The PDK used here is IHP SG13G2 with a modified .lib file: the timing, capacitance and power values were changed, while the .lef, .gds and wire RC files are unchanged. All results below are for the modified .lib, and differ from what the original PDK gives.

===== config.mk =====
export PLATFORM = ihp-sg13g2
export DESIGN_NAME = div_unit_seq
export DESIGN_NICKNAME = d
export VERILOG_FILES = /design/src/rtl/div_unit_seq.sv
export SDC_FILE = /design/constraint.sdc
export NUM_CORES = 1
export LEC_CHECK = 0
export BUFFER_PORTS_ARGS = -buffer_cell sg13g2_buf_2
export CAP_MARGIN = 10
export CORE_MARGIN = 20
export CORE_UTILIZATION = 60
export DETAILED_ROUTE_END_ITERATION = 10
export LIB_FILES = /design/modified/sg13g2_stdcell_typ_1p20V_25C.lib
export PLACE_DENSITY = 0.83
export REMOVE_ABC_BUFFERS = 1
export SKIP_LAST_GASP = 1
export SLEW_MARGIN = 20
export SYNTH_ARGS = -nofsm -noshare
export SYNTH_HDL_FRONTEND = slang
export SYNTH_SLANG_ARGS = --single-unit

===== constraint.sdc =====
create_clock -name Clock -period 5.7 [get_ports Clock]
set_input_delay 0.285 -clock Clock [delete_from_list [all_inputs] [get_ports Clock]]
set_output_delay 0.285 -clock Clock [all_outputs]
set_load 0.02 [all_outputs]

===== src/rtl/div_unit_seq.sv =====
// Multi-cycle radix-2 restoring divider: signed/unsigned, one quotient bit per clock.
// Quotient feeds LO and remainder feeds HI; both hold from DONE until the next accepted start.
module div_unit_seq #(
  parameter int WIDTH = 32
) (
  input  logic             Clock,
  input  logic             clear_n,
  input  logic             start,
  input  logic             is_signed,
  input  logic [WIDTH-1:0] dividend,
  input  logic [WIDTH-1:0] divisor,
  output logic             busy,
  output logic             done,
  output logic [WIDTH-1:0] quotient,
  output logic [WIDTH-1:0] remainder,
  output logic             div_by_zero,
  output logic [1:0]       dbg_state_o
);

  localparam int CW = $clog2(WIDTH + 1);

  typedef enum logic [1:0] {
    S_IDLE = 2'd0,
    S_CALC = 2'd1,
    S_FIX  = 2'd2,
    S_DONE = 2'd3
  } state_t;

  // Handshake: start is honoured only while busy is low; the results are valid
  // in the single cycle done is high and stay stable until the next accepted start.

  state_t           state_q, state_d;
  logic [CW-1:0]    count_q, count_d;
  logic [WIDTH-1:0] rem_q, rem_d;
  logic [WIDTH-1:0] dvd_q, dvd_d;
  logic [WIDTH-1:0] dmag_q, dmag_d;
  logic             neg_q_q, neg_q_d;
  logic             neg_r_q, neg_r_d;
  logic [WIDTH-1:0] quo_q, quo_d;
  logic [WIDTH-1:0] rmd_q, rmd_d;
  logic             dz_q, dz_d;

  logic [WIDTH:0]   shifted;
  logic [WIDTH:0]   trial;
  logic             dvd_neg;
  logic             dsr_neg;

  assign dvd_neg = is_signed & dividend[WIDTH-1];
  assign dsr_neg = is_signed & divisor[WIDTH-1];

  // Remainder stays below the divisor, so only the shifted value needs the extra bit.
  assign shifted = {rem_q, dvd_q[WIDTH-1]};
  assign trial   = shifted - {1'b0, dmag_q};

  always_comb begin
    state_d = state_q;
    count_d = count_q;
    rem_d   = rem_q;
    dvd_d   = dvd_q;
    dmag_d  = dmag_q;
    neg_q_d = neg_q_q;
    neg_r_d = neg_r_q;
    quo_d   = quo_q;
    rmd_d   = rmd_q;
    dz_d    = dz_q;
    unique case (state_q)
      S_IDLE: begin
        if (start) begin
          dvd_d   = dvd_neg ? -dividend : dividend;
          dmag_d  = dsr_neg ? -divisor : divisor;
          neg_q_d = dvd_neg ^ dsr_neg;
          neg_r_d = dvd_neg;
          rem_d   = '0;
          count_d = CW'(WIDTH);
          dz_d    = 1'b0;
          if (divisor == '0) begin
            quo_d   = '1;
            rmd_d   = dividend;
            dz_d    = 1'b1;
            state_d = S_DONE;
          end else begin
            state_d = S_CALC;
          end
        end
      end
      S_CALC: begin
        if (!trial[WIDTH]) begin
          rem_d = trial[WIDTH-1:0];
          dvd_d = {dvd_q[WIDTH-2:0], 1'b1};
        end else begin
          rem_d = shifted[WIDTH-1:0];
          dvd_d = {dvd_q[WIDTH-2:0], 1'b0};
        end
        count_d = count_q - CW'(1);
        if (count_q == CW'(1)) begin
          state_d = S_FIX;
        end
      end
      S_FIX: begin
        // Sign fix-up gives truncation toward zero; MIN / -1 wraps back to MIN.
        quo_d   = neg_q_q ? -dvd_q : dvd_q;
        rmd_d   = neg_r_q ? -rem_q : rem_q;
        state_d = S_DONE;
      end
      S_DONE: begin
        state_d = S_IDLE;
      end
      default: begin
        state_d = S_IDLE;
      end
    endcase
  end

  always_ff @(posedge Clock or negedge clear_n) begin
    if (!clear_n) begin
      state_q <= S_IDLE;
      count_q <= '0;
      rem_q   <= '0;
      dvd_q   <= '0;
      dmag_q  <= '0;
      neg_q_q <= 1'b0;
      neg_r_q <= 1'b0;
      quo_q   <= '0;
      rmd_q   <= '0;
      dz_q    <= 1'b0;
    end else begin
      state_q <= state_d;
      count_q <= count_d;
      rem_q   <= rem_d;
      dvd_q   <= dvd_d;
      dmag_q  <= dmag_d;
      neg_q_q <= neg_q_d;
      neg_r_q <= neg_r_d;
      quo_q   <= quo_d;
      rmd_q   <= rmd_d;
      dz_q    <= dz_d;
    end
  end

  assign busy        = (state_q != S_IDLE);
  assign done        = (state_q == S_DONE);
  assign quotient    = quo_q;
  assign remainder   = rmd_q;
  assign div_by_zero = dz_q;
  assign dbg_state_o = state_q;

endmodule


===== ihp-sg13g2_excerpts/config.mk =====
# From ihp-sg13g2/config.mk (excerpt)
# The design's config.mk overrides what is set with ?=.
export DONT_USE_CELLS += \
sg13g2_lgcp_1 \
sg13g2_sighold \
sg13g2_slgcp_1 \
sg13g2_dfrbp_2
export CORE_MARGIN ?= 17.5
export PLACE_DENSITY ?= 0.65
export MIN_ROUTING_LAYER    ?= Metal2
export MAX_ROUTING_LAYER    ?= Metal5

===== ihp-sg13g2_excerpts/tech.lef =====
# From ihp-sg13g2/lef/sg13g2_tech.lef (excerpt)
LAYER Metal2
  TYPE ROUTING ;
  DIRECTION VERTICAL ;
  PITCH 0.48 ;
  WIDTH 0.20 ;
END Metal2
LAYER Metal3
  TYPE ROUTING ;
  DIRECTION HORIZONTAL ;
  PITCH 0.42 ;
  WIDTH 0.20 ;
END Metal3
LAYER Metal4
  TYPE ROUTING ;
  DIRECTION VERTICAL ;
  PITCH 0.48 ;
  WIDTH 0.20 ;
END Metal4
LAYER Metal5
  TYPE ROUTING ;
  DIRECTION HORIZONTAL ;
  PITCH 0.42 ;
  WIDTH 0.20 ;
END Metal5
# From ihp-sg13g2/lef/sg13g2_stdcell.lef (excerpt)
SITE CoreSite
  CLASS CORE ;
  SIZE 0.48 BY 3.78 ;
END CoreSite

===== ihp-sg13g2_excerpts/setRC.tcl =====
# From ihp-sg13g2/setRC.tcl (excerpt)
# Resistance in kohm and capacitance in pF, per um of wire. Final timing uses extracted values instead.
set_layer_rc -layer Metal2 -resistance 2.53519E-03 -capacitance 1.69121E-04
set_layer_rc -layer Metal3 -resistance 1.54329E-03 -capacitance 1.82832E-04
set_layer_rc -layer Metal4 -resistance 6.31424E-04 -capacitance 1.66454E-04
set_layer_rc -layer Metal5 -resistance 6.84051E-04 -capacitance 8.57431E-05
set_wire_rc -signal -resistance 2.07259E-03 -capacitance 1.73072E-04
set_wire_rc -clock -resistance 2.48603E-03 -capacitance 1.44812E-04

===== ihp-sg13g2_excerpts/modified/cells.lib =====
/* modified .lib (not the original values) */
/* Excerpt of the modified library that the flow read. It holds, for a selection of cell families,
   the type with the most total area after synthesis (run 1). Some cells of the worst setup path
   after layout (run 1) are included. Delay tables are given for some arcs of that path, cut to the
   rows and columns near its slews and loads. The other tables are samples, cut to their first index
   points. Everything else is left out. */
/* /design/modified/sg13g2_stdcell_typ_1p20V_25C.lib (modified) */
library (sg13g2_stdcell_typ_1p20V_25C) {
  delay_model : table_lookup;
  capacitive_load_unit (1,pf);
  leakage_power_unit : "1pW";
  time_unit : "1ns";
  voltage_unit : "1V";
  nom_voltage : 1.2;
  power_lut_template (POWER_7x7ds1) {
    variable_1 : input_transition_time;
    variable_2 : total_output_net_capacitance;
  }
  lu_table_template (TIMING_DELAY_7x7ds1) {
    variable_1 : input_net_transition;
    variable_2 : total_output_net_capacitance;
  }
  power_lut_template (passive_POWER_7x1ds1) {
    variable_1 : input_transition_time;
  }
  cell (sg13g2_a22oi_1) {
    area : 10.8486;
    cell_leakage_power : 170.804;
    pin (Y) {
      direction : "output";
      function : "!((A1*A2)+(B1*B2))";
      timing () {
        related_pin : "A1";
        timing_sense : negative_unate;
        timing_type : combinational;
        cell_rise (TIMING_DELAY_7x7ds1) {
          index_1 ("0.0186, 0.0966");
          index_2 ("0.001, 0.0234");
          values ( \
            "0.0973355, 0.33399", \
            "0.14765, 0.393941" \
          );
        }
      }
    }
    pin (A1) {
      direction : "input";
      capacitance : 0.00418987;
      rise_capacitance : 0.00415877;
      fall_capacitance : 0.00422098;
    }
    pin (A2) {
      direction : "input";
      capacitance : 0.00417918;
      rise_capacitance : 0.00424853;
      fall_capacitance : 0.00410985;
    }
    pin (B1) {
      direction : "input";
      capacitance : 0.00410112;
      rise_capacitance : 0.00428632;
      fall_capacitance : 0.00391595;
    }
    pin (B2) {
      direction : "input";
      capacitance : 0.00407078;
      rise_capacitance : 0.00415637;
      fall_capacitance : 0.0039852;
    }
  }
  cell (sg13g2_and2_1) {
    area : 9.072;
    cell_leakage_power : 294.485;
    pin (X) {
      direction : "output";
      function : "(A*B)";
      timing () {
        related_pin : "A";
        timing_sense : positive_unate;
        timing_type : combinational;
        cell_rise (TIMING_DELAY_7x7ds1) {
          index_1 ("0.0186, 0.0966");
          index_2 ("0.001, 0.0234, 0.039");
          values ( \
            "0.107402, 0.218833, 0.289632", \
            "0.159549, 0.272557, 0.343233" \
          );
        }
      }
    }
    pin (A) {
      direction : "input";
      capacitance : 0.00274596;
      rise_capacitance : 0.00274792;
      fall_capacitance : 0.002744;
    }
    pin (B) {
      direction : "input";
      capacitance : 0.00273901;
      rise_capacitance : 0.00279666;
      fall_capacitance : 0.00268136;
    }
  }
  cell (sg13g2_buf_1) {
    area : 7.2576;
    cell_leakage_power : 295.65;
    pin (X) {
      direction : "output";
      function : "A";
    }
    pin (A) {
      direction : "input";
      capacitance : 0.00255763;
      rise_capacitance : 0.00259078;
      fall_capacitance : 0.00252448;
    }
  }
  cell (sg13g2_dfrbpq_1) {
    area : 48.9888;
    cell_leakage_power : 1077.19;
    pin (Q) {
      direction : "output";
      function : "IQ";
      timing () {
        related_pin : "CLK";
        timing_sense : non_unate;
        timing_type : rising_edge;
        cell_rise (TIMING_DELAY_7x7ds1) {
          index_1 ("0.0186, 0.0966, 0.174");
          index_2 ("0.001, 0.0234");
          values ( \
            "0.200079, 0.283592", \
            "0.24817, 0.332419", \
            "0.281027, 0.36512" \
          );
        }
      }
    }
    pin (CLK) {
      direction : "input";
      capacitance : 0.00276968;
      rise_capacitance : 0.00296935;
      fall_capacitance : 0.00253673;
      internal_power () {
        rise_power (passive_POWER_7x1ds1) {
          index_1 ("0.0186, 0.0966");
          values ( \
            "0.0161283, 0.0155643" \
          );
        }
      }
    }
    pin (D) {
      direction : "input";
      capacitance : 0.00141962;
      rise_capacitance : 0.00140953;
      fall_capacitance : 0.00142972;
    }
    pin (RESET_B) {
      direction : "input";
      capacitance : 0.00508666;
      rise_capacitance : 0.00509659;
      fall_capacitance : 0.00507838;
    }
    ff (IQ,IQN) {
      clear : "RESET_B'";
      clocked_on : "CLK";
      next_state : "D";
    }
  }
  cell (sg13g2_dlygate4sd3_1) {
    area : 16.3296;
    pin (X) {
      direction : "output";
      function : "A";
      timing () {
        related_pin : "A";
        timing_sense : positive_unate;
        timing_type : combinational;
        cell_fall (TIMING_DELAY_7x7ds1) {
          index_1 ("0.0186, 0.0966, 0.174, 0.3294");
          index_2 ("0.001, 0.0234");
          values ( \
            "0.649663, 0.791064", \
            "0.727756, 0.869113", \
            "0.793175, 0.934646", \
            "0.9034, 1.04487" \
          );
        }
      }
    }
    pin (A) {
      direction : "input";
      capacitance : 0.00169698;
      rise_capacitance : 0.00167597;
      fall_capacitance : 0.001718;
    }
  }
  cell (sg13g2_inv_1) {
    area : 5.4432;
    cell_leakage_power : 148.058;
    pin (Y) {
      direction : "output";
      function : "!(A)";
      timing () {
        related_pin : "A";
        timing_sense : negative_unate;
        timing_type : combinational;
        cell_rise (TIMING_DELAY_7x7ds1) {
          index_1 ("0.0186, 0.0966, 0.174");
          index_2 ("0.001, 0.0234, 0.039");
          values ( \
            "0.0341374, 0.140929, 0.212707", \
            "0.0661234, 0.211449, 0.286088", \
            "0.0821024, 0.26731, 0.350653" \
          );
        }
      }
    }
    pin (A) {
      direction : "input";
      capacitance : 0.0026954;
      rise_capacitance : 0.00274405;
      fall_capacitance : 0.00264677;
    }
  }
  cell (sg13g2_mux2_1) {
    area : 18.144;
    cell_leakage_power : 413.85;
    pin (X) {
      direction : "output";
      function : "(!S*A0)+(S*A1)";
      timing () {
        related_pin : "A0";
        timing_sense : positive_unate;
        timing_type : combinational;
        cell_rise (TIMING_DELAY_7x7ds1) {
          index_1 ("0.0186, 0.0966");
          index_2 ("0.001, 0.0234, 0.039");
          values ( \
            "0.115866, 0.219437, 0.284538", \
            "0.16795, 0.272008, 0.337251" \
          );
        }
      }
    }
    pin (A0) {
      direction : "input";
      capacitance : 0.00342008;
      rise_capacitance : 0.0034723;
      fall_capacitance : 0.00336784;
    }
    pin (A1) {
      direction : "input";
      capacitance : 0.00354807;
      rise_capacitance : 0.00360009;
      fall_capacitance : 0.00349605;
    }
    pin (S) {
      direction : "input";
      capacitance : 0.00621188;
      rise_capacitance : 0.00626881;
      fall_capacitance : 0.00615496;
    }
  }
  cell (sg13g2_nand2_1) {
    area : 7.2576;
    cell_leakage_power : 142.992;
    pin (Y) {
      direction : "output";
      function : "!(A*B)";
    }
    pin (A) {
      direction : "input";
      capacitance : 0.00291479;
      rise_capacitance : 0.00295692;
      fall_capacitance : 0.00287266;
    }
    pin (B) {
      direction : "input";
      capacitance : 0.0030079;
      rise_capacitance : 0.00312699;
      fall_capacitance : 0.0028888;
    }
  }
  cell (sg13g2_nand4_1) {
    area : 10.8864;
    pin (Y) {
      direction : "output";
      function : "!(A*B*C*D)";
      timing () {
        related_pin : "A";
        timing_sense : negative_unate;
        timing_type : combinational;
        cell_fall (TIMING_DELAY_7x7ds1) {
          index_1 ("0.0966, 0.174, 0.3294, 0.6408");
          index_2 ("0.001, 0.0234");
          values ( \
            "0.135753, 0.439287", \
            "0.165776, 0.493474", \
            "0.208746, 0.591403", \
            "0.271701, 0.747137" \
          );
        }
      }
    }
    pin (A) {
      direction : "input";
      capacitance : 0.00289974;
      rise_capacitance : 0.00293149;
      fall_capacitance : 0.00286798;
    }
    pin (B) {
      direction : "input";
      capacitance : 0.00304044;
      rise_capacitance : 0.00313805;
      fall_capacitance : 0.00294283;
    }
    pin (C) {
      direction : "input";
      capacitance : 0.00305936;
      rise_capacitance : 0.0031698;
      fall_capacitance : 0.00294892;
    }
    pin (D) {
      direction : "input";
      capacitance : 0.00302933;
      rise_capacitance : 0.00315248;
      fall_capacitance : 0.00290619;
    }
  }
  cell (sg13g2_nor2_1) {
    area : 7.2576;
    cell_leakage_power : 106.142;
    pin (Y) {
      direction : "output";
      function : "!(A+B)";
    }
    pin (A) {
      direction : "input";
      capacitance : 0.00297987;
      rise_capacitance : 0.00295194;
      fall_capacitance : 0.0030078;
    }
    pin (B) {
      direction : "input";
      capacitance : 0.00286068;
      rise_capacitance : 0.00293291;
      fall_capacitance : 0.00278843;
    }
  }
  cell (sg13g2_nor3_1) {
    area : 9.072;
    pin (Y) {
      direction : "output";
      function : "!(A+B+C)";
      timing () {
        related_pin : "C";
        timing_sense : negative_unate;
        timing_type : combinational;
        cell_rise (TIMING_DELAY_7x7ds1) {
          index_1 ("0.0966, 0.174, 0.3294, 0.6408");
          index_2 ("0.001, 0.0234");
          values ( \
            "0.085523, 0.305292", \
            "0.103146, 0.337742", \
            "0.12779, 0.401743", \
            "0.16337, 0.50637" \
          );
        }
      }
    }
    pin (A) {
      direction : "input";
      capacitance : 0.00295076;
      rise_capacitance : 0.00291073;
      fall_capacitance : 0.00299078;
    }
    pin (B) {
      direction : "input";
      capacitance : 0.00296181;
      rise_capacitance : 0.0029524;
      fall_capacitance : 0.00297124;
    }
    pin (C) {
      direction : "input";
      capacitance : 0.00284078;
      rise_capacitance : 0.00291666;
      fall_capacitance : 0.00276491;
    }
  }
  cell (sg13g2_o21ai_1) {
    area : 9.072;
    cell_leakage_power : 265.944;
    pin (Y) {
      direction : "output";
      function : "!((A1+A2)*B1)";
      timing () {
        related_pin : "A2";
        timing_sense : negative_unate;
        timing_type : combinational;
        cell_rise (TIMING_DELAY_7x7ds1) {
          index_1 ("0.0186, 0.0966, 0.174, 0.3294");
          index_2 ("0.001, 0.0234");
          values ( \
            "0.0643322, 0.238", \
            "0.0966871, 0.277191", \
            "0.119396, 0.315475", \
            "0.152159, 0.386641" \
          );
        }
      }
      internal_power () {
        related_pin : "B1";
        rise_power (POWER_7x7ds1) {
          index_1 ("0.0186, 0.0966, 0.174");
          index_2 ("0.001, 0.0234");
          values ( \
            "0.00220946, 0.00287948", \
            "0.00200937, 0.00257155", \
            "0.00220282, 0.00238282" \
          );
        }
      }
    }
    pin (A1) {
      direction : "input";
      capacitance : 0.00401214;
      rise_capacitance : 0.00412237;
      fall_capacitance : 0.00390191;
    }
    pin (A2) {
      direction : "input";
      capacitance : 0.00397531;
      rise_capacitance : 0.00419777;
      fall_capacitance : 0.00375286;
    }
    pin (B1) {
      direction : "input";
      capacitance : 0.00381946;
      rise_capacitance : 0.00392655;
      fall_capacitance : 0.00371237;
    }
  }
  cell (sg13g2_or3_1) {
    area : 12.7008;
    pin (X) {
      direction : "output";
      function : "(A+B+C)";
      timing () {
        related_pin : "C";
        timing_sense : positive_unate;
        timing_type : combinational;
        cell_fall (TIMING_DELAY_7x7ds1) {
          index_1 ("0.0966, 0.174");
          index_2 ("0.0234, 0.039, 0.0648");
          values ( \
            "0.405184, 0.47644, 0.58729", \
            "0.45075, 0.522889, 0.634145" \
          );
        }
      }
    }
    pin (A) {
      direction : "input";
      capacitance : 0.0031909;
      rise_capacitance : 0.00320392;
      fall_capacitance : 0.0031779;
    }
    pin (B) {
      direction : "input";
      capacitance : 0.00310898;
      rise_capacitance : 0.00315419;
      fall_capacitance : 0.00306378;
    }
    pin (C) {
      direction : "input";
      capacitance : 0.00295579;
      rise_capacitance : 0.00307425;
      fall_capacitance : 0.00283734;
    }
  }
  cell (sg13g2_or4_1) {
    area : 14.5152;
    cell_leakage_power : 162.583;
    pin (X) {
      direction : "output";
      function : "(A+B+C+D)";
    }
    pin (A) {
      direction : "input";
      capacitance : 0.00318306;
      rise_capacitance : 0.00319925;
      fall_capacitance : 0.00316686;
    }
    pin (B) {
      direction : "input";
      capacitance : 0.00307149;
      rise_capacitance : 0.00311467;
      fall_capacitance : 0.00302833;
    }
    pin (C) {
      direction : "input";
      capacitance : 0.0030312;
      rise_capacitance : 0.00309391;
      fall_capacitance : 0.00296851;
    }
    pin (D) {
      direction : "input";
      capacitance : 0.00293022;
      rise_capacitance : 0.00305848;
      fall_capacitance : 0.00280195;
    }
  }
  cell (sg13g2_xnor2_1) {
    area : 14.5152;
    cell_leakage_power : 315.523;
    pin (Y) {
      direction : "output";
      function : "!(A^B)";
      timing () {
        related_pin : "A";
        timing_sense : non_unate;
        timing_type : combinational;
        cell_rise (TIMING_DELAY_7x7ds1) {
          index_1 ("0.0186, 0.0966");
          index_2 ("0.001, 0.0234");
          values ( \
            "0.0946492, 0.324362", \
            "0.142572, 0.380334" \
          );
        }
      }
      internal_power () {
        related_pin : "B";
        rise_power (POWER_7x7ds1) {
          index_1 ("0.0186, 0.0966, 0.174");
          index_2 ("0.001, 0.0234");
          values ( \
            "0.0106592, 0.0106149", \
            "0.0102074, 0.0104187", \
            "0.0102149, 0.0104373" \
          );
        }
      }
    }
    pin (A) {
      direction : "input";
      capacitance : 0.00758942;
      rise_capacitance : 0.00763422;
      fall_capacitance : 0.00754461;
    }
    pin (B) {
      direction : "input";
      capacitance : 0.00686922;
      rise_capacitance : 0.00689797;
      fall_capacitance : 0.00684046;
    }
  }
}

The following results are with the modified .lib, not the original.
; ---- Yosys cells after proc, flatten, opt, wreduce, memory -nomap -nowiden
; Cells that the tools add are included.
[word_totals]
reg_bits = 171
in_bits = 68
out_inout_bits = 69
word_cells = 58
[op_classes]
add_sub_neg = 6
eq_ne = 7
mux = 23
bitwise_logic = 3
reduce_logical = 9
[op_table]
columns = cell, count
row1 = $mux W32, 11
row2 = $pmux W32 S2, 4
row3 = $neg A32 Y32, 4
row4 = $sub A33 B32 Y33, 1
row5 = $logic_not A32 Y1, 1
row6 = $pmux W6 S2, 1
row7 = $pmux W2 S4, 1
row8 = $eq A6 B1 Y1 const B, 1
row9 = $mux W2, 3
row10 = $mux W6, 1
row11 = $ne A2 B2 Y1 const B, 3
row12 = $reduce_and A2 Y1, 3
row13 = $reduce_bool A2 Y1, 3
row14 = $sub A6 B1 Y6 const B, 1
row15 = $eq A2 B2 Y1 const B, 2
row16 = $reduce_and A3 Y1, 1
row17 = $and A1 B1 Y1, 2
row18 = $eq A2 B1 Y1 const B, 1
row19 = $logic_not A2 Y1, 1
row20 = $mux W1, 2
row21 = $xor A1 B1 Y1, 1

; ---- Logic depth before layout (Yosys ltp)
; Gate-level depths: netlist (run 1).
[depth]
ltp_word = 4
ltp_mapped = 18

; ---- Worst setup path after synthesis (run 1)
; Ideal clock, no wire load.
[synth_timing]
path_kind = input to register
startpoint = in divisor[0]
endpoint = reg quo_q[10], in the netlist quotient[10]
setup_time_ns = 0.205
arrival_ns = 4.233
required_ns = 5.495
path_slack_ns = 1.262
cell_stages = 18
path_buffers = 4
path_cell_list = nor4_2 and4_2 and4_2 and4_2 nand3b_1 or4_1 buf_4 nor4_2 nor2b_2 nand2b_2 or2_1 buf_4 nor4_2 a21oi_2 or2_2 buf_16 buf_16 a22oi_1
[synth_via]
elab_chain_len = 3
[synth_rtl]
columns = item, line
row1 = start: declaration, 11  ; input logic [WIDTH-1:0] divisor,
row2 = $logic_not A32 Y1, 76  ; if (divisor == '0) begin
row3 = $ne A2 B2 Y1 (no line), n/a
row4 = $reduce_and A3 Y1 (no line), n/a
row5 = end signal: assignment, 134  ; quo_q <= quo_d;
row6 = end: declaration, 39  ; logic [WIDTH-1:0] quo_q, quo_d;
; No other way between the ends.
; A chain may end at the register's enable or synchronous reset.

; ---- Final worst setup path (run 1)
[layout_timing]
startpoint = in dividend[0]
endpoint = reg dvd_q[31]
[layout_via]
elab_chain_len = 4
[layout_rtl]
columns = item, line
row1 = start: declaration, 10  ; input logic [WIDTH-1:0] dividend,
row2 = $neg A32 Y32, 69  ; dvd_d = dvd_neg ? -dividend : dividend;
row3 = $mux W32, 69
row4 = $mux W32, 68  ; if (start) begin
row5 = $pmux W32 S2, 66  ; unique case (state_q)
row6 = end signal: assignment, 130  ; dvd_q <= dvd_d;
row7 = end: declaration, 35  ; logic [WIDTH-1:0] dvd_q, dvd_d;
; No other way between the ends. The select of a mux whose other input is x is not followed.

; ---- Cells and area after synthesis (run 1), for the excerpt's cell types
[synth_cells_by_type]
columns = lib_cell, count, total_area_um2
row1 = dfrbpq_1, 171, 8377.1
row2 = o21ai_1, 215, 1950.5
row3 = xnor2_1, 104, 1509.6
row4 = nand2_1, 193, 1400.7
row5 = a22oi_1, 61, 661.8
row6 = mux2_1, 34, 616.9
row7 = nor2_1, 82, 595.1
row8 = inv_1, 93, 506.2
row9 = buf_1, 65, 471.7
row10 = nor3_1, 25, 226.8
row11 = or4_1, 9, 130.6
row12 = or3_1, 10, 127.0
row13 = and2_1, 13, 117.9
row14 = nand4_1, 8, 87.1
row15 = types not in the excerpt (26), 328, 4073.3
row16 = total, 1411, 20852.4

; ---- Slew, load and delay along the final worst setup path (run 1)
; Loads are pin plus wire capacitance. Wire resistance can move a delay away from a plain table lookup.
[layout_launch]
path_kind = input to register
port_arrival_ns = 0.2850
[layout_path_arcs]
columns = lib_cell, arc, edges, input_wire_delay_ns, input_slew_ns, fanout, output_load_pF, arc_delay_ns, t_out_ns
row1 = dlygate4sd3_1, A -> X, fall -> fall, 0.0000, 0.0000, 1, 0.0079, 0.6744, 0.9595
row2 = buf_2, A -> X, fall -> fall, 0.0001, 0.0914, 5, 0.0266, 0.2352, 1.1948
row3 = or3_1, C -> X, fall -> fall, 0.0003, 0.0973, 5, 0.0252, 0.4138, 1.6089
row4 = nor4_2, C -> Y, fall -> rise, 0.0004, 0.1832, 4, 0.0165, 0.2457, 1.8550
row5 = nand4_1, A -> Y, rise -> fall, 0.0001, 0.2168, 2, 0.0077, 0.2798, 2.1350
row6 = nor4_1, D -> Y, fall -> rise, 0.0001, 0.2322, 2, 0.0120, 0.2858, 2.4209
row7 = nand2b_1, B -> Y, rise -> fall, 0.0002, 0.2873, 3, 0.0145, 0.2895, 2.7106
row8 = or4_1, D -> X, fall -> fall, 0.0002, 0.2102, 4, 0.0178, 0.4960, 3.2068
row9 = or4_1, D -> X, fall -> fall, 0.0002, 0.1740, 4, 0.0188, 0.4864, 3.6934
row10 = nor4_1, D -> Y, fall -> rise, 0.0002, 0.1801, 2, 0.0122, 0.2734, 3.9670
row11 = nand2b_1, B -> Y, rise -> fall, 0.0002, 0.2834, 3, 0.0150, 0.2932, 4.2605
row12 = nor3_1, C -> Y, fall -> rise, 0.0002, 0.2145, 2, 0.0114, 0.2231, 4.4837
row13 = nand2_1, B -> Y, rise -> fall, 0.0001, 0.2091, 2, 0.0099, 0.2117, 4.6955
row14 = o21ai_1, A2 -> Y, fall -> rise, 0.0001, 0.1431, 1, 0.0078, 0.1676, 4.8632
row15 = nand3_1, C -> Y, rise -> fall, 0.0001, 0.1358, 1, 0.0047, 0.1883, 5.0517
row16 = dlygate4sd3_1, A -> X, fall -> fall, 0.0000, 0.2760, 1, 0.0043, 0.8866, 5.9383
row17 = nand2_1, A -> Y, fall -> rise, 0.0000, 0.0735, 1, 0.0029, 0.0722, 6.0105
[layout_path_end]
arrival_ns = 6.0106
required_ns = 6.3261
path_slack_ns = 0.3155

The following results are with the modified .lib, not the original.
==> summary.txt, run 1 <==
Run status
  • Status: complete, but fails checks
  • Failing checks: max-fanout violations

STA
  • Slew @ Worst Pin: about 950 ps
  • Max-fanout violation count: 1
  • Period minus WS final: approximately 5400 ps
  • Skew final: approximately 20 ps
  • Finish-stage setup viols: 0
  • Max-slew violation count: 0
  • Fmax achieved: 186 MHz
  • Final Cycle Share: 0.945
  • Setup TNS after final layout: 0 ps
  • Final hold vios: 0
  • Worst slew margin: 0.623
  • Unrepaired setup endpoints after global routing: no

Clocking
  • Clock sinks: roughly 170
  • Root Buffer: buf_8
  • Clk Latency, worst-skew pair: around 800 ps
  • CTS Buffer Depth: 3
  • H-Tree Depth: 5
  • CTS tree: done
  • CTS buffer count: 49
  • Reg clk slew, reported paths: 50 ps

Drt
  • Vias per cell: roughly 6.3
  • ANT nets after route: 0
  • Metal4 WL: roughly 3400 um
  • Metal3 wire length: ~18,000 um
  • DRT Pass-1 Iters: 4
  • Vias post-DR: 10,700
  • Metal2 wire length: 22,800 um
  • Wire length per cell: roughly 26 um
  • DRC Markers: 0
  • DRT Wirelength: roughly 44,000 um
  • Drt initial violations: between 800 and 900

Critical path
  • R2R setup slack: 470 ps
  • Worst Setup Start Kind: input port
  • Req. time, crit path: between 6000 and 7000 ps
  • Crit path DAT: 6010 ps
  • Worst-path fanout max: 5
  • Critical Path Sink Type: flip-flop
  • Crit Path Class: in -> reg

Die
  • Core area: between 30,000 and 40,000 um^2
  • Die area: 51,300 um^2
  • Die width: between 200 and 250 um
  • FP Rows: 48
  • Die Span Y: roughly 230 um
  • Initial Util: 0.617
  • Well Taps: 0
  • I/O Pins: about 140

GRT
  • Grt ovf: 0
  • Vias in the first global route: around 10,000
  • GRT Overall Usage: 0.113
  • Metal3 usage: 0.162
  • Metal2 Usage GRT: 0.293
  • Largest net degree at the start of global routing: 17
  • GR peak layer: Metal2
  • First-pass GRT wire length: a little under 70,000 um
  • Metal4 global-route usage: 0.0105
  • Initial antenna violation count: 0

Synth
  • Mapped Cells: approximately 1,400
  • Syn Std Cell Area: between 20,000 and 25,000 um^2
  • #FFs+latches synth: around 170
  • Compound-cell area share of the yosys netlist: 0.160
  • XOR/XNOR share of the synthesized area: 0.129
  • Largest family of logic cells by synthesized area: simple AND/OR/NAND/NOR gates
  • Ys Warns: 1
  • Cell variety after synth: 40
  • Synthesized area per cell: 14.8 um^2
  • Simple-gate portion of the synthesized area: 0.195
  • Post-synthesis mux area share: 0.0315
  • Register area share after synthesis: 0.402

Placed design
  • Placer Congestion: 0.519
  • Area after DPL: between 20,000 and 25,000 um^2
  • DP Wirelength: 32,900 um
  • Port Buf Inserts: ~140

Finish
  • Most common cell after layout, fill and taps aside: o21ai_1
  • Storage cell area: about 8400 um^2
  • Most frequent cells in the layout: o21ai_1, nand2_1, dfrbpq_1
  • Design area: between 20,000 and 25,000 um^2
  • Fillers: approximately 1,500
  • ANT cells: 0
  • Multi-input gate area: ~11,000 um^2
  • Layout cell share with drive strength beyond 1: 0.136
  • Layout Nets: about 1,700
  • Area added between synthesis and finish: 17.4%

Min path
  • Hold WC Path Type: in -> reg

Flow run
  • Max_cap viols: 0

Power and ir drop
  • VDD IR max: around 12 mV
  • Static leakage: ~1500 nW
  • PwrDens: between 300 and 400 nW/um^2
registers in the layout, indices dropped and copies added (netlist names):
register and cells:
count_q 6, dbg_state_o 2, div_by_zero 1, dmag_q 32, dvd_q 32, neg_q_q 1, neg_r_q 1, quotient 32
rem_q 32, remainder 32
worst max-delay path, stage by stage:
cell	delay, ps
dlygate4sd3_1	670
buf_2	240
or3_1	410
nor4_2	250
nand4_1	280
nor4_1	290
nand2b_1	290
or4_1	500
or4_1	490
nor4_1	270
nand2b_1	290
nor3_1	220
nand2_1	210
o21ai_1	170
nand3_1	190
dlygate4sd3_1	890
nand2_1	70
logic make-up after synthesis:
kind of cell	Yosys count
buffers and inverters	206
muxes	36
xor gates and xnor gates	186
DFF	171
and+or+nand+nor	470
AOI/OAI and AO/OA	342
report_power, final:
part	switching, mW	internal (mW)	total, mW
combinational	1.63	1.39	3.02
sequential	0.392	3.38	3.77
clock	0.415	0.946	1.36
area by class of cell:
| cell class | count | area share |
|---|---|---|
| multi-input combinational | 1034 | 0.439 |
| clock buffer | 60 | 0.0655 |
| inverter | 94 | 0.0210 |
| sequential | 171 | 0.342 |
| timing repair buffer | 326 | 0.132 |
what timing repair did:
action                                 4_1_cts  5_1_grt
setup buffers                                0        2
setup endpoints to repair                    0        2
hold buffers                                66        0
endpoints found under the hold margin       71        0
resized for setup                            0        1
through the flow:
| step | cells | power [mW] | hold slack (ps) | worst slack (ps) | utilization |
|---|---|---|---|---|---|
| 6_report | 1685 | 8.15 | 23.9 | 316 | 0.725 |
| 5_1_grt | 1685 | 8.54 | 11.1 | 8.77 | 0.725 |
| 4_1_cts | 1683 | 8.10 | 9.06 | 417 | 0.724 |
| 3_5_place_dp | 1557 | 6.71 | 376 | 335 | 0.645 |
| 3_3_place_gp | 1556 | 6.61 | 368 | 489 | 0.645 |
| 2_1_floorplan | 1299 | 6.03 | 348 | 364 | - |
per-layer routing:
metal | up-vias | share of wire
Metal5 | - | 0.00091
Metal4 | 8 | 0.076
Metal2 | 4788 | 0.52
Metal1 | 5391 | -
Metal3 | 491 | 0.41
cells in the mapped netlist (all sizes together):
cell      n  share of area
a21o      8         0.0049
a21oi    41          0.018
a221oi   17          0.012
a22oi    61          0.032
and2     13         0.0057
and3      5         0.0030
and4      4         0.0030
buf     112          0.058
dfrbpq  171           0.40
inv      94          0.025
mux2     36          0.031
nand2   193          0.067
nand2b   49          0.022
nand3    13         0.0057
nand3b    1        0.00061
nand4     8         0.0042
nor2     82          0.029
nor2b    24          0.011
nor3     27          0.012
nor4     18          0.013
o21ai   215          0.094
or2      13         0.0058
or3      11         0.0068
or4       9         0.0063
xnor2   104          0.072
xor2     82          0.057
worst paths after layout:
check | startpoint | to | cells past startpoint
setup / recovery | dividend[0] | dvd_q[31] | 17
hold / removal | divisor[17] | dmag_q[17] | 3
setup reg to reg | rem_q[4] | rem_q[28] | 16
hold reg to reg | dmag_q[23] | dmag_q[23] | 2
max in group asynchronous | clear_n | rem_q[4] | 5
min in group asynchronous | clear_n | dmag_q[29] | 2
No activity file was read; power rests on OpenSTA's default activity.
==> run 2: changes to the inputs <==
--- a/config.mk
+++ b/config.mk
@@ -8,10 +8,9 @@
 export BUFFER_PORTS_ARGS = -buffer_cell sg13g2_buf_2
 export CAP_MARGIN = 10
 export CORE_MARGIN = 20
-export CORE_UTILIZATION = 60
+export CORE_UTILIZATION = 30
 export DETAILED_ROUTE_END_ITERATION = 10
 export LIB_FILES = /design/modified/sg13g2_stdcell_typ_1p20V_25C.lib
-export PLACE_DENSITY = 0.83
 export REMOVE_ABC_BUFFERS = 1
 export SKIP_LAST_GASP = 1
 export SLEW_MARGIN = 20
The following results are with the modified .lib, not the original.
==> summary.txt, run 2 (synthesized netlist as in run 1, its figures left out) <==
Run status
  • Status: complete, but fails checks (unchanged)
  • Failing checks: max-fanout violations (unchanged)

Critical path
  • CP max-delay cell: dlygate4sd3_1 (unchanged)
  • Crit-path cells: dlygate4sd3_1, buf_2, or3_1, nor4_2, nand4_1, nor4_2, nand2b_1, or4_1, or4_1, nor4_1, nand2b_1, nor3_1, nand2_1, o21ai_1, nand3_1, dlygate4sd3_1, nand2_1 (was dlygate4sd3_1, buf_2, or3_1, nor4_2, nand4_1, nor4_1, nand2b_1, or4_1, or4_1, nor4_1, nand2b_1, nor3_1, nand2_1, o21ai_1, nand3_1, dlygate4sd3_1, nand2_1)
  • Critical Path Sink Type: flip-flop (unchanged)
  • Crit Path Class: in -> reg (unchanged)
  • Worst Path Buf+Inv: 3 (unchanged)
  • R2R setup slack: 600 ps (was 470 ps)
  • Reg-to-reg startpoint: rem_q[4] (unchanged)
  • Req. time, crit path: 6330 ps (about the same)
  • Crit path DAT: 5990 ps (was 6010 ps)
  • Worst R2R Path Depth: 15 (was 16)
  • Reg-to-Reg End: rem_q[2] (was rem_q[28])
  • Worst Setup Start Kind: input port (unchanged)
  • Top delay family on crit path: simple AND/OR/NAND/NOR gates (unchanged)
  • Worst-path fanout max: 5 (unchanged)
  • CP max stage delay: 870 ps (was 890 ps)

Clocking
  • Root Buffer: buf_8 (unchanged)
  • CTS buffer count: 49 (unchanged)
  • Clock sinks: 171 (unchanged)
  • Post-CTS Setup Inserts: 0 (unchanged)
  • Clk Latency, worst-skew pair: 810 ps (was 800 ps)
  • H-Tree Depth: 5 (unchanged)
  • Reg clk slew, reported paths: 60 ps (was 50 ps)
  • CTS tree: done (unchanged)
  • CTS Buffer Depth: 3 (unchanged)

Finish
  • ANT cells: 0 (unchanged)
  • Layout Nets: 1,740 (was 1,744)
  • Most frequent cells in the layout: o21ai_1, nand2_1, dfrbpq_1 (unchanged)
  • Most common cell after layout, fill and taps aside: o21ai_1 (unchanged)
  • Area added between synthesis and finish: 17.3% (was 17.4%)
  • Layout cell share with drive strength beyond 1: 0.134 (was 0.136)
  • Fillers: 4,408 (was 1,497)
  • Design area: 24,500 um^2 (about the same)

GRT
  • GRT Overall Usage: 0.0658 (was 0.113)
  • Grt ovf: 0 (unchanged)
  • Initial antenna violation count: 0 (unchanged)
  • First-pass GRT wire length: 71,800 um (was 68,500 um)
  • Vias in the first global route: 10,500 (was 10,200)
  • Largest net degree at the start of global routing: 17 (unchanged)

Drt
  • Vias per cell: 6.23 (was 6.34)
  • Wire length per cell: 28.0 um (was 26.2 um)
  • Drt initial violations: 592 (was 823)
  • DRT Pass-1 Iters: 5 (was 4)
  • ANT nets after route: 0 (unchanged)
  • Vias post-DR: 10,500 (was 10,700)
  • DRT Wirelength: 47,000 um (was 44,100 um)
  • DRC Markers: 0 (unchanged)

STA
  • Setup TNS after final layout: 0 ps (unchanged)
  • Finish-stage setup viols: 0 (unchanged)
  • Slew @ Worst Pin: 813 ps (was 946 ps)
  • Max-slew violation count: 0 (unchanged)
  • Skew final: 18.7 ps (was 20.3 ps)
  • Unrepaired setup endpoints after global routing: no (unchanged)
  • Final Cycle Share: 0.941 (was 0.945)
  • Fmax achieved: 186 MHz (about the same)
  • Final hold vios: 0 (unchanged)
  • Hold Slack: 25.6 ps (was 23.9 ps)
  • Max-fanout violation count: 1 (unchanged)
  • Worst slew margin: 0.676 (was 0.623)
  • Period minus WS final: 5360 ps (was 5380 ps)

Power and ir drop
  • Reg power frac: 0.462 (about the same)
  • Pint: 5.71 mW (about the same)
  • Static leakage: 5320 nW (was 1490 nW)
  • Comb pwr share: 0.370 (was 0.371)
  • Pwr Total: 8.16 mW (was 8.15 mW)
  • PwrDens: 334 nW/um^2 (was 333 nW/um^2)
  • VDD IR max: 17.6 mV (was 11.9 mV)
  • Clock share of power: 0.168 (was 0.167)
  • Sw Pwr: 2.45 mW (was 2.44 mW)
  • Sw Ratio: 0.300 (was 0.299)

Min path
  • Hold depth: 4 (was 3)
  • Hold WC Path Type: in -> reg (unchanged)
  • Hold wc startpoint: divisor[2] (was divisor[17])
  • Hold endpoint: dmag_q[2] (was dmag_q[17])

Die
  • FP Rows: 69 (was 48)
  • Well Taps: 0 (unchanged)
  • Die area: 92,200 um^2 (was 51,300 um^2)
  • Initial Util: 0.304 (was 0.617)
  • Die width: 304 um (was 226 um)
  • I/O Pins: 137 (unchanged)
  • Core area: 68,600 um^2 (was 33,800 um^2)
  • Die Span Y: 304 um (was 226 um)

Flow run
  • Max_cap viols: 0 (unchanged)

Placed design
  • Area after DPL: 21,800 um^2 (about the same)
  • Port Buf Inserts: 136 (unchanged)
  • DP Wirelength: 38,200 um (was 32,900 um)
  • Placer Congestion: 0.539 (was 0.519)
## run 2: power by group through the flow
stage / logic [mW] / clock network, mW / registers [mW]
2_1_floorplan: 2.22 / 0 / 3.81
3_3_place_gp: 2.92 / 0 / 3.79
3_5_place_dp: 2.97 / 0 / 3.81
4_1_cts: 3.02 / 1.38 / 3.77
5_1_grt: 3.32 / 1.44 / 3.83
6_report: 3.02 / 1.37 / 3.77
## run 2: cell type report
cell class	instances	area, um^2	area share
Timing Repair Buffer	322	3200	0.131
Multi-Input combinational cell	1034	10800	0.440
Inverter	94	513	0.0210
Sequential cell	171	8380	0.342
Clock buffer	60	1600	0.0656
## run 2: worst max-delay path by stage
stage	slack [ps]	end	cells past startpoint	startpoint
2_1_floorplan	360	remainder[0]	14	divisor[0]
3_3_place_gp	270	remainder[24]	16	divisor[0]
3_5_place_dp	160	remainder[31]	16	divisor[0]
4_1_cts	290	remainder[31]	17	divisor[0]
5_1_grt	6	dvd_q[31]	17	dividend[1]
6_report	340	dvd_q[31]	17	dividend[2]
## run 2: timing repair
item | in CTS | in global routing
gates resized for setup | 0 | 2
hold buffers | 64 | 1
setup endpoints to repair | 0 | 16
endpoints found under the hold margin | 58 | 1
## run 2: per-layer routing
layer | GRT usage | routed length (um) | vias up
Metal5 | 0 | 19 | -
Metal4 | 0.00314 | 2030 | 4
Metal3 | 0.107 | 21300 | 267
Metal2 | 0.158 | 23600 | 4825
Metal1 | - | - | 5378
## run 2: worst min-delay path, stage by stage
cell and delay (ps):
buf_2 140, xnor2_1 180, nor2_1 90, a21oi_1 70
## run 2: per-stage QoR
stage,worst slack (ps),utilization,cells
finish,338,0.357,1681
global route,6.27,0.357,1681
CTS,287,0.356,1680
detailed placement,159,0.317,1556
global placement,270,0.317,1556
floorplan,364,-,1299
